==> src/rtl/mux_sel_sequencer_if.sv <==
// Handshake and mux-drive bundle between an upstream word source, the
// select sequencer and the downstream consumer of the 8-to-1 mux output.
interface mux_sel_sequencer_if #(
  parameter int DIV_WIDTH = 8
);
  logic [7:0]           data_in;
  logic                 data_valid;
  logic                 data_ready;
  logic [DIV_WIDTH-1:0] div;
  logic                 msb_first;
  logic                 abort;
  logic [7:0]           mux_in;
  logic [2:0]           mux_sel;
  logic                 bit_valid;
  logic                 bit_strobe;
  logic                 done;

  modport master (
    output data_in, data_valid, div, msb_first, abort,
    input  data_ready, mux_in, mux_sel, bit_valid, bit_strobe, done
  );

  modport slave (
    input  data_in, data_valid, div, msb_first, abort,
    output data_ready, mux_in, mux_sel, bit_valid, bit_strobe, done
  );
endinterface

==> src/rtl/mux_sel_sequencer.sv <==
// Parallel-to-serial front end: holds a word on the mux data inputs and walks
// the select through all eight positions, one programmable bit period each.
module mux_sel_sequencer #(
  parameter int DIV_WIDTH = 8
) (
  input logic               clk,
  input logic               rst_n,
  mux_sel_sequencer_if.slave bus
);
  typedef enum logic {IDLE, SHIFT} state_t;

  state_t               state, state_nxt;
  logic [7:0]           word, word_nxt;
  logic [2:0]           sel, sel_nxt;
  logic [DIV_WIDTH-1:0] div_cnt, div_cnt_nxt;
  logic [DIV_WIDTH-1:0] div_lat, div_lat_nxt;
  logic                 msb_lat, msb_lat_nxt;
  logic [2:0]           bit_cnt, bit_cnt_nxt;
  logic                 valid_r, valid_nxt;
  logic                 strobe_r, strobe_nxt;
  logic                 done_r, done_nxt;
  logic                 ready;

  // abort must block an accept in the same cycle, so ready is decoded combinationally
  assign ready = (state == IDLE) && !bus.abort;

  always_comb begin
    state_nxt   = state;
    word_nxt    = word;
    sel_nxt     = sel;
    div_cnt_nxt = div_cnt;
    div_lat_nxt = div_lat;
    msb_lat_nxt = msb_lat;
    bit_cnt_nxt = bit_cnt;
    strobe_nxt  = 1'b0;
    done_nxt    = 1'b0;
    unique case (state)
      IDLE: begin
        if (bus.data_valid && ready) begin
          word_nxt    = bus.data_in;
          div_lat_nxt = bus.div;
          msb_lat_nxt = bus.msb_first;
          sel_nxt     = bus.msb_first ? 3'd7 : 3'd0;
          div_cnt_nxt = bus.div;
          bit_cnt_nxt = 3'd0;
          strobe_nxt  = 1'b1;
          state_nxt   = SHIFT;
        end
      end
      SHIFT: begin
        if (bus.abort) begin
          state_nxt = IDLE;
        end else if (div_cnt == '0) begin
          if (bit_cnt == 3'd7) begin
            state_nxt = IDLE;
            done_nxt  = 1'b1;
          end else begin
            sel_nxt     = msb_lat ? sel - 3'd1 : sel + 3'd1;
            div_cnt_nxt = div_lat;
            bit_cnt_nxt = bit_cnt + 3'd1;
            strobe_nxt  = 1'b1;
          end
        end else begin
          div_cnt_nxt = div_cnt - DIV_WIDTH'(1);
        end
      end
      default: state_nxt = IDLE;
    endcase
    valid_nxt = (state_nxt == SHIFT);
  end

  always_ff @(posedge clk or negedge rst_n) begin
    if (!rst_n) begin
      state    <= IDLE;
      word     <= 8'h00;
      sel      <= 3'd0;
      div_cnt  <= '0;
      div_lat  <= '0;
      msb_lat  <= 1'b0;
      bit_cnt  <= 3'd0;
      valid_r  <= 1'b0;
      strobe_r <= 1'b0;
      done_r   <= 1'b0;
    end else begin
      state    <= state_nxt;
      word     <= word_nxt;
      sel      <= sel_nxt;
      div_cnt  <= div_cnt_nxt;
      div_lat  <= div_lat_nxt;
      msb_lat  <= msb_lat_nxt;
      bit_cnt  <= bit_cnt_nxt;
      valid_r  <= valid_nxt;
      strobe_r <= strobe_nxt;
      done_r   <= done_nxt;
    end
  end

  assign bus.data_ready = ready;
  assign bus.mux_in     = word;
  assign bus.mux_sel    = sel;
  assign bus.bit_valid  = valid_r;
  assign bus.bit_strobe = strobe_r;
  assign bus.done       = done_r;
endmodule

==> src/flat_wrapper.sv <==
// flat-port wrapper written by rule: the top's interface ports become plain ports
module mux_sel_sequencer_flat 
#(
  parameter int DIV_WIDTH = 8
)
  (clk, rst_n, bus_data_in, bus_data_valid, bus_div, bus_msb_first, bus_abort, bus_data_ready, bus_mux_in, bus_mux_sel, bus_bit_valid, bus_bit_strobe, bus_done);
  mux_sel_sequencer_if #(.DIV_WIDTH(DIV_WIDTH)) bus_i ();
  input logic clk;
  input logic rst_n;
  input wire logic [$bits(bus_i.data_in)-1:0] bus_data_in;
  input wire logic [$bits(bus_i.data_valid)-1:0] bus_data_valid;
  input wire logic [$bits(bus_i.div)-1:0] bus_div;
  input wire logic [$bits(bus_i.msb_first)-1:0] bus_msb_first;
  input wire logic [$bits(bus_i.abort)-1:0] bus_abort;
  output wire logic [$bits(bus_i.data_ready)-1:0] bus_data_ready;
  output wire logic [$bits(bus_i.mux_in)-1:0] bus_mux_in;
  output wire logic [$bits(bus_i.mux_sel)-1:0] bus_mux_sel;
  output wire logic [$bits(bus_i.bit_valid)-1:0] bus_bit_valid;
  output wire logic [$bits(bus_i.bit_strobe)-1:0] bus_bit_strobe;
  output wire logic [$bits(bus_i.done)-1:0] bus_done;
  assign bus_i.data_in = bus_data_in;
  assign bus_i.data_valid = bus_data_valid;
  assign bus_i.div = bus_div;
  assign bus_i.msb_first = bus_msb_first;
  assign bus_i.abort = bus_abort;
  assign bus_data_ready = bus_i.data_ready;
  assign bus_mux_in = bus_i.mux_in;
  assign bus_mux_sel = bus_i.mux_sel;
  assign bus_bit_valid = bus_i.bit_valid;
  assign bus_bit_strobe = bus_i.bit_strobe;
  assign bus_done = bus_i.done;
  mux_sel_sequencer #(.DIV_WIDTH(DIV_WIDTH)) u_core (.clk(clk), .rst_n(rst_n), .bus(bus_i));
endmodule
==> config.mk <==
export PLATFORM = ihp-sg13g2
export DESIGN_NAME = mux_sel_sequencer_flat
export DESIGN_NICKNAME = d
export VERILOG_FILES = /design/src/rtl/mux_sel_sequencer_if.sv /design/src/rtl/mux_sel_sequencer.sv /design/src/flat_wrapper.sv
export SDC_FILE = /design/constraint.sdc
export NUM_CORES = 1
export LEC_CHECK = 0
export ABC_AREA = 1
export BUFFER_PORTS_ARGS = -buffer_cell sg13g2_buf_2
export CAP_MARGIN = 15
export CORE_MARGIN = 20
export CORE_UTILIZATION = 32
export CTS_CLUSTER_DIAMETER = 30
export DETAILED_ROUTE_END_ITERATION = 16
export GPL_ROUTABILITY_DRIVEN = 0
export PLACE_DENSITY_LB_ADDON = 0.2
export SYNTH_ARGS = -nofsm -noshare
export SYNTH_HDL_FRONTEND = slang
export SYNTH_SLANG_ARGS = --single-unit
==> constraint.sdc <==
create_clock -name clk -period 1.33 [get_ports clk]
set_input_delay 0.266 -clock clk [delete_from_list [all_inputs] [get_ports clk]]
set_output_delay 0.266 -clock clk [all_outputs]
set_load 0.02 [all_outputs]
==> ihp-sg13g2_excerpts/config.mk <==
# Some lines of ihp-sg13g2/config.mk
# A value set with ?= is a default, which the design's own settings replace.
export DONT_USE_CELLS += \
sg13g2_lgcp_1 \
sg13g2_sighold \
sg13g2_slgcp_1 \
sg13g2_dfrbp_2
export MIN_ROUTING_LAYER    ?= Metal2
export MAX_ROUTING_LAYER    ?= Metal5
==> ihp-sg13g2_excerpts/tech.lef <==
# Some lines of ihp-sg13g2/lef/sg13g2_tech.lef
LAYER Metal1
  TYPE ROUTING ;
  DIRECTION HORIZONTAL ;
  PITCH 0.42 ;
  WIDTH 0.16 ;
END Metal1
LAYER Metal2
  TYPE ROUTING ;
  DIRECTION VERTICAL ;
  PITCH 0.48 ;
  WIDTH 0.20 ;
END Metal2
LAYER Metal3
  TYPE ROUTING ;
  DIRECTION HORIZONTAL ;
  PITCH 0.42 ;
  WIDTH 0.20 ;
END Metal3
LAYER Metal4
  TYPE ROUTING ;
  DIRECTION VERTICAL ;
  PITCH 0.48 ;
  WIDTH 0.20 ;
END Metal4
LAYER Metal5
  TYPE ROUTING ;
  DIRECTION HORIZONTAL ;
  PITCH 0.42 ;
  WIDTH 0.20 ;
END Metal5
# Some lines of ihp-sg13g2/lef/sg13g2_stdcell.lef
SITE CoreSite
  CLASS CORE ;
  SIZE 0.48 BY 3.78 ;
END CoreSite
==> ihp-sg13g2_excerpts/setRC.tcl <==
# Some lines of ihp-sg13g2/setRC.tcl
# Resistance in kohm and capacitance in pF, per um of wire. Final timing uses extracted values instead.
set_layer_rc -layer Metal2 -resistance 2.53519E-03 -capacitance 1.69121E-04
set_layer_rc -layer Metal3 -resistance 1.54329E-03 -capacitance 1.82832E-04
set_layer_rc -layer Metal4 -resistance 6.31424E-04 -capacitance 1.66454E-04
set_layer_rc -layer Metal5 -resistance 6.84051E-04 -capacitance 8.57431E-05
set_wire_rc -signal -resistance 2.07259E-03 -capacitance 1.73072E-04
set_wire_rc -clock -resistance 2.48603E-03 -capacitance 1.44812E-04
==> ihp-sg13g2_excerpts/cells.lib <==
/* An excerpt, not the whole library; the values are those that the flow read. It holds, for a
   selection of cell families, the type with the most total area after synthesis. It also covers
   part of the worst setup path after layout. Some of that path's arcs have their delay table, with
   only the index points near the path's slews and loads. Other cells, attributes and tables are
   omitted. */
/* ihp-sg13g2/lib/sg13g2_stdcell_typ_1p20V_25C.lib */
library (sg13g2_stdcell_typ_1p20V_25C) {
  delay_model : table_lookup;
  capacitive_load_unit (1,pf);
  leakage_power_unit : "1pW";
  time_unit : "1ns";
  voltage_unit : "1V";
  nom_temperature : 25;
  nom_voltage : 1.2;
  operating_conditions (sg13g2_stdcell_typ_1p20V_25C) {
    process : 1;
    temperature : 25;
    voltage : 1.2;
  }
  lu_table_template (TIMING_DELAY_7x7ds1) {
    variable_1 : input_net_transition;
    variable_2 : total_output_net_capacitance;
  }
  cell (sg13g2_buf_1) {
    area : 7.2576;
    pin (X) {
      direction : "output";
      function : "A";
      timing () {
        related_pin : "A";
        timing_sense : positive_unate;
        timing_type : combinational;
        cell_rise (TIMING_DELAY_7x7ds1) {
          index_1 ("0.0186, 0.0966");
          index_2 ("0.001, 0.0234");
          values ( \
            "0.0497009, 0.115315", \
            "0.0829743, 0.149228" \
          );
        }
      }
    }
    pin (A) {
      direction : "input";
      capacitance : 0.00226339;
    }
  }
  cell (sg13g2_buf_2) {
    area : 9.072;
    pin (X) {
      direction : "output";
      function : "A";
      timing () {
        related_pin : "A";
        timing_sense : positive_unate;
        timing_type : combinational;
        cell_rise (TIMING_DELAY_7x7ds1) {
          index_1 ("0.0966, 0.174, 0.3294");
          index_2 ("0.001, 0.0468");
          values ( \
            "0.0935084, 0.164723", \
            "0.117733, 0.190429", \
            "0.152792, 0.229717" \
          );
        }
      }
    }
    pin (A) {
      direction : "input";
      capacitance : 0.00261926;
    }
  }
  cell (sg13g2_dfrbpq_1) {
    area : 48.9888;
    cell_leakage_power : 510.516;
    pin (Q) {
      direction : "output";
      function : "IQ";
      timing () {
        related_pin : "CLK";
        timing_sense : non_unate;
        timing_type : rising_edge;
        cell_fall (TIMING_DELAY_7x7ds1) {
          index_1 ("0.0186, 0.0966");
          index_2 ("0.001, 0.0234");
          values ( \
            "0.154285, 0.209118", \
            "0.191894, 0.246853" \
          );
        }
      }
    }
    pin (CLK) {
      direction : "input";
      capacitance : 0.00276968;
    }
    pin (D) {
      direction : "input";
      capacitance : 0.00141962;
    }
    pin (RESET_B) {
      direction : "input";
      capacitance : 0.00508666;
    }
    ff (IQ,IQN) {
      clear : "RESET_B'";
      clocked_on : "CLK";
      next_state : "D";
    }
  }
  cell (sg13g2_mux2_1) {
    area : 18.144;
    cell_leakage_power : 246.339;
    pin (X) {
      direction : "output";
      function : "(!S*A0)+(S*A1)";
    }
    pin (A0) {
      direction : "input";
      capacitance : 0.00278055;
    }
    pin (A1) {
      direction : "input";
      capacitance : 0.00288461;
    }
    pin (S) {
      direction : "input";
      capacitance : 0.00505031;
    }
  }
  cell (sg13g2_nand2_1) {
    area : 7.2576;
    cell_leakage_power : 81.2456;
    pin (Y) {
      direction : "output";
      function : "!(A*B)";
      timing () {
        related_pin : "B";
        timing_sense : negative_unate;
        timing_type : combinational;
        cell_rise (TIMING_DELAY_7x7ds1) {
          index_1 ("0.0186, 0.0966, 0.174");
          index_2 ("0.001, 0.0234");
          values ( \
            "0.0264791, 0.090237", \
            "0.0522366, 0.133473", \
            "0.0659379, 0.1681" \
          );
        }
      }
    }
    pin (A) {
      direction : "input";
      capacitance : 0.00288593;
    }
    pin (B) {
      direction : "input";
      capacitance : 0.00297812;
    }
  }
  cell (sg13g2_nand4_1) {
    area : 10.8864;
    pin (Y) {
      direction : "output";
      function : "!(A*B*C*D)";
      timing () {
        related_pin : "A";
        timing_sense : negative_unate;
        timing_type : combinational;
        cell_fall (TIMING_DELAY_7x7ds1) {
          index_1 ("0.0186, 0.0966, 0.174");
          index_2 ("0.001, 0.0234, 0.039");
          values ( \
            "0.0571422, 0.23621, 0.358715", \
            "0.0832838, 0.269501, 0.392465", \
            "0.101703, 0.302745, 0.426483" \
          );
        }
      }
    }
    pin (A) {
      direction : "input";
      capacitance : 0.00287103;
    }
    pin (B) {
      direction : "input";
      capacitance : 0.00301034;
    }
    pin (C) {
      direction : "input";
      capacitance : 0.00302907;
    }
    pin (D) {
      direction : "input";
      capacitance : 0.00299934;
    }
  }
  cell (sg13g2_nor2_1) {
    area : 7.2576;
    cell_leakage_power : 82.9235;
    pin (Y) {
      direction : "output";
      function : "!(A+B)";
    }
    pin (A) {
      direction : "input";
      capacitance : 0.00304068;
    }
    pin (B) {
      direction : "input";
      capacitance : 0.00291906;
    }
  }
  cell (sg13g2_nor2_2) {
    area : 10.8864;
    pin (Y) {
      direction : "output";
      function : "!(A+B)";
      timing () {
        related_pin : "A";
        timing_sense : negative_unate;
        timing_type : combinational;
        cell_rise (TIMING_DELAY_7x7ds1) {
          index_1 ("0.0186, 0.0966");
          index_2 ("0.001, 0.0234");
          values ( \
            "0.0393946, 0.106203", \
            "0.0627281, 0.136898" \
          );
        }
      }
    }
    pin (A) {
      direction : "input";
      capacitance : 0.00580332;
    }
    pin (B) {
      direction : "input";
      capacitance : 0.00560432;
    }
  }
}
# The excerpt's cells in the synthesized netlist

Instances and area:

| library cell     | number | area (um^2) |
|---|---|---|
| dfrbpq_1         | 34     | 1665.6 |
| nand2_1          | 68     | 493.5 |
| mux2_1           | 9      | 163.3 |
| nor2_1           | 19     | 137.9 |
| nand4_1          | 3      | 32.7 |
| buf_1            | 4      | 29.0 |
| nor2_2           | 1      | 10.9 |
| other types (16) | 76     | 684.0 |
| total            | 214    | 3216.9 |

# Worst setup path after layout, arc by arc

With extracted wires. A load is pins plus wire; the timer also models wire resistance, so a delay can differ from the table's value at that load.

Path kind: register -> register
Launch clock arrival: 0.2256 ns

Arc by arc:

| library cell | timing arc | edges        | wire delay to the input (ns) | slew at the input (ns) | fanout | load capacitance (pF) | cell delay (ns) | output arrival (ns) |
|---|---|---|---|---|---|---|---|---|
| dfrbpq_1     | CLK to Q   | rise to fall | 0.0000                       | 0.0397                 | 2      | 0.0089                | 0.1838          | 0.4094 |
| nor2_2       | A to Y     | fall to rise | 0.0000                       | 0.0362                 | 3      | 0.0113                | 0.0760          | 0.4854 |
| nand4_1      | A to Y     | rise to fall | 0.0001                       | 0.0645                 | 3      | 0.0140                | 0.1790          | 0.6646 |
| nor3_2       | C to Y     | fall to rise | 0.0001                       | 0.1845                 | 3      | 0.0108                | 0.1350          | 0.7998 |
| buf_2        | A to X     | rise to rise | 0.0001                       | 0.1219                 | 7      | 0.0308                | 0.1478          | 0.9477 |
| buf_1        | A to X     | rise to rise | 0.0006                       | 0.0739                 | 3      | 0.0105                | 0.1014          | 1.0497 |
| nand3_1      | A to Y     | rise to fall | 0.0001                       | 0.0525                 | 1      | 0.0042                | 0.0755          | 1.1252 |
| nand2_1      | A to Y     | fall to rise | 0.0000                       | 0.0727                 | 1      | 0.0035                | 0.0462          | 1.1714 |
| nand2_1      | A to Y     | rise to fall | 0.0000                       | 0.0350                 | 1      | 0.0038                | 0.0472          | 1.2186 |
| nand2_1      | B to Y     | fall to rise | 0.0000                       | 0.0359                 | 1      | 0.0035                | 0.0397          | 1.2583 |
| nand2_1      | A to Y     | rise to fall | 0.0000                       | 0.0354                 | 1      | 0.0018                | 0.0388          | 1.2971 |

Data arrival time: 1.2971 ns
Data required time: 1.4454 ns
Path slack: 0.1483 ns

==> flow_summary_export.csv <==
group,metric,value,unit
place,dpl.hpwl,4589,microns
route,drtIter0Drc,84,
place,portBuffers,35,
setup_path,critical_path.cell_chain,"nor2_2, nand4_1, nor3_2, buf_2, buf_1, nand3_1, nand2_1, nand2_1, nand2_1, nand2_1",
setup_path,crit_path_end_kind,"register",
sta,fin_crit,1.182,ns
sta,timing.setup.tns,0,ns
sta,whs,0.1760,ns
worst_hold_path,hold_class,"in2reg",
grt,grtUsagemetal2,0.1053,
clock_tree,clkSinkCount,34,
setup_path,worst-setup-path-type,"reg2reg",
sta,fanout_violations,0,
pwr,seqPwrFrac,0.632,
grt,grt_max_degree,9,
sta,worst_pin_slew,0.2581,ns
route,route.vias.total,1525,
synthesis,synthCells,214,
floorplan,initial_core_util,0.3410,
synthesis,syn_nets,235,
grt,grt_pass1_vias,1587,
clock_tree,cts_resized,0,
pwr,combPwrFrac,0.170,
finish,areaGrowthSynthToFinish,17.20,%
floorplan,die_w,140.3,microns
floorplan,die_area,19670,sq um
floorplan,io_pins,36,
synthesis,synth_cell_types,23,
job,drv_cap,0,
synthesis,yosysSeqAreaShare,0.5178,
sta,hold_viol_final,0,
sta,max_freq,846.3,MHz
grt,grt_util_metal4,0,
sta,rsz0062_at_grt,"no",
clock_tree,holdBufCountCts,0,
sta,slew_headroom,0.8971,
grt,grt_use_metal3,0.07721,
route,ant_nets,0,
pwr,swShare,0.2221,
floorplan,core-area,9435,sq um
pwr,switchingPower,581.8,uW
grt,grt_pass1_wl,9612,microns
pwr,ir_drop,0.003939,V
finish,drive_above_1_share,0.1906,
clock_tree,cts_max_path_buffers,2,
clock_tree,cts_setup_buffers,0,
synthesis,ys.flop_type,"dfrbpq_1",
pwr,power_density,694.8,nW/um^2
sta,drv_slew,0,
grt,grtUsageTotal,0.04484,
clock_tree,cts_root_buffer,"buf_4",
floorplan,fp-row-count,25,
clock_tree,clk_latency,0.23,ns
synthesis,synthesis.area,3217,sq um
route,wl,5999,microns
grt,grt-busiest-layer,"Metal2",
pwr,leakage,0.3669,uW
setup_path,cp_data_required_time,1.45,ns
sta,fin_skew,0.006485,ns
route,route.detailed.wl_per_inst,21.58,microns
route,route.detailed.drc,0,
setup_path,worst-path-buf-inv,2,
setup_path,crit_family,"simple AND/OR/NAND/NOR gates",
pwr,clockPowerShare,0.198,
place,dpl_cell_area,3607,sq um
finish,fill_cells,616,
floorplan,die_h,140.3,microns
setup_path,slowest_stage,"dfrbpq_1",
setup_path,cpMostUsedCell,"nand2_1",
finish,post-route-util,0.3996,
clock_tree,path_clk_slew,0.04,ns
clock_tree,cts_tree,"done",
setup_path,path_max_fanout,7,
finish,nNetsFinal,295,
floorplan,n_tap_cell,0,
setup_path,cpPeakStageDelay,0.18,ns
clock_tree,cts_made_buffers,9,
finish,fin_area,3770,sq um
setup_path,worstSetupStartpointType,"register",
status,status,"complete, no violations",
clock_tree,htreeDepth,3,
sta,fin_crit_sh,0.8885,
sta,setup_viol,0,
synthesis,syn_avg_cell_area,15.03,sq um
finish,antenna_cells,0,
synthesis,ys_ff_latch,34,
grt,grt_overflow,0,
pwr,total_power,2620,uW
setup_path,cp_data_arrival_time,1.30,ns
grt,antenna_found_initial,0,
route,via_per_inst,5.486,
synthesis,yosysWarnings,1,
pwr,intPower,2038,uW
route,first_pass_iters,4,
-- Yosys cell counts, types with 2 or more instances --
cell type	count	area, sq um
nand4_1	3	32.66
buf_8	2	47.17
nand3_1	16	145.2
nand2_1	68	493.5
nor2b_1	2	18.14
nor2_1	19	137.9
inv_1	21	114.3
nor3_1	5	45.36
o21ai_1	6	54.43
a21oi_1	12	108.9
nand2b_1	2	18.14
buf_1	4	29.03
dfrbpq_1	34	1666
mux2_1	9	163.3
nand2_2	3	32.66
-- cells in the final DEF, fill, tap and decap left out, types with 2 or more instances in the layout --
cell / n
buf_4: 10
buf_2: 37
a21oi_1: 12
nand2b_1: 2
inv_1: 27
mux2_1: 9
dfrbpq_1: 34
nand2_1: 68
o21ai_1: 6
nor3_1: 5
buf_1: 18
nand3_1: 16
nand4_1: 3
nand2_2: 3
nor2_1: 19
nor2b_1: 2
-- cell families (layout without fill, tap and decap cells) --
kind of cell | Yosys count | in the layout | share of synthesized area
multiplexers | 9 | 9 | 0.05076
buffers and inverters | 28 | 92 | 0.06373
AND/OR/NAND/NOR | 121 | 121 | 0.2995
AO/OA/AOI/OAI | 20 | 20 | 0.05922
XOR/XNOR | 2 | 2 | 0.009024
flip-flops | 34 | 34 | 0.5178
-- flip-flops by register name, indices dropped and copies added (netlist names) --
register               flops
u_core.bus.mux_in          8
u_core.div_cnt             8
u_core.div_lat             8
u_core.msb_lat             1
u_core.state               1
u_core.bus.done            1
u_core.bit_cnt             3
u_core.bus.mux_sel         3
u_core.bus.bit_strobe      1
-- stage by stage --
stage,setup slack (ns),std cells
finish,0.1483,278
floorplan,0.1194,214
global route,0.003173,278
detailed placement,0.1473,263
CTS,0.1343,278
global placement,0.1606,263
-- power groups by stage --
stage / logic (uW) / registers [uW] / clock network, uW
final: 445 / 1660 / 518
after global routing: 505 / 1670 / 574
after CTS: 454 / 1660 / 535
after detailed placement: 451 / 1670 / 0
after global placement: 448 / 1670 / 0
after floorplan: 254 / 1700 / 0
-- metal layers --
metal	wire, microns	vias to the layer above
Metal1	-	837
Metal2	2979	666
Metal3	2896	22
Metal4	123	0
Metal5	0	-
-- cell type report --
class | instances | area, sq um | share of cell area
clock buffers | 9 | 130.6 | 0.03465
clock inverters | 6 | 32.66 | 0.008662
inverters | 21 | 114.3 | 0.03032
multi-input cells | 152 | 1346 | 0.3571
flip-flops and latches | 34 | 1666 | 0.4418
repair buffers | 56 | 480.8 | 0.1275
-- final timing paths --
path                                                from                       endpoint  slack, ns  depth (start not counted)
setup / recovery           u_core.div_cnt[0]$_DFFE_PN0P_  u_core.div_cnt[3]$_DFFE_PN0P_       0.15                         10
hold / removal                                 bus_abort      u_core.bus.done$_DFF_PN0_       0.18                          2
setup reg to reg           u_core.div_cnt[0]$_DFFE_PN0P_  u_core.div_cnt[3]$_DFFE_PN0P_       0.15                         10
hold reg to reg            u_core.div_lat[1]$_DFFE_PN0P_  u_core.div_lat[1]$_DFFE_PN0P_       0.30                          2
max in group asynchronous                          rst_n  u_core.div_lat[0]$_DFFE_PN0P_       0.74                          2
min in group asynchronous                          rst_n  u_core.div_cnt[3]$_DFFE_PN0P_       0.28                          1
Note: power is estimated with default switching activity, not from simulation.
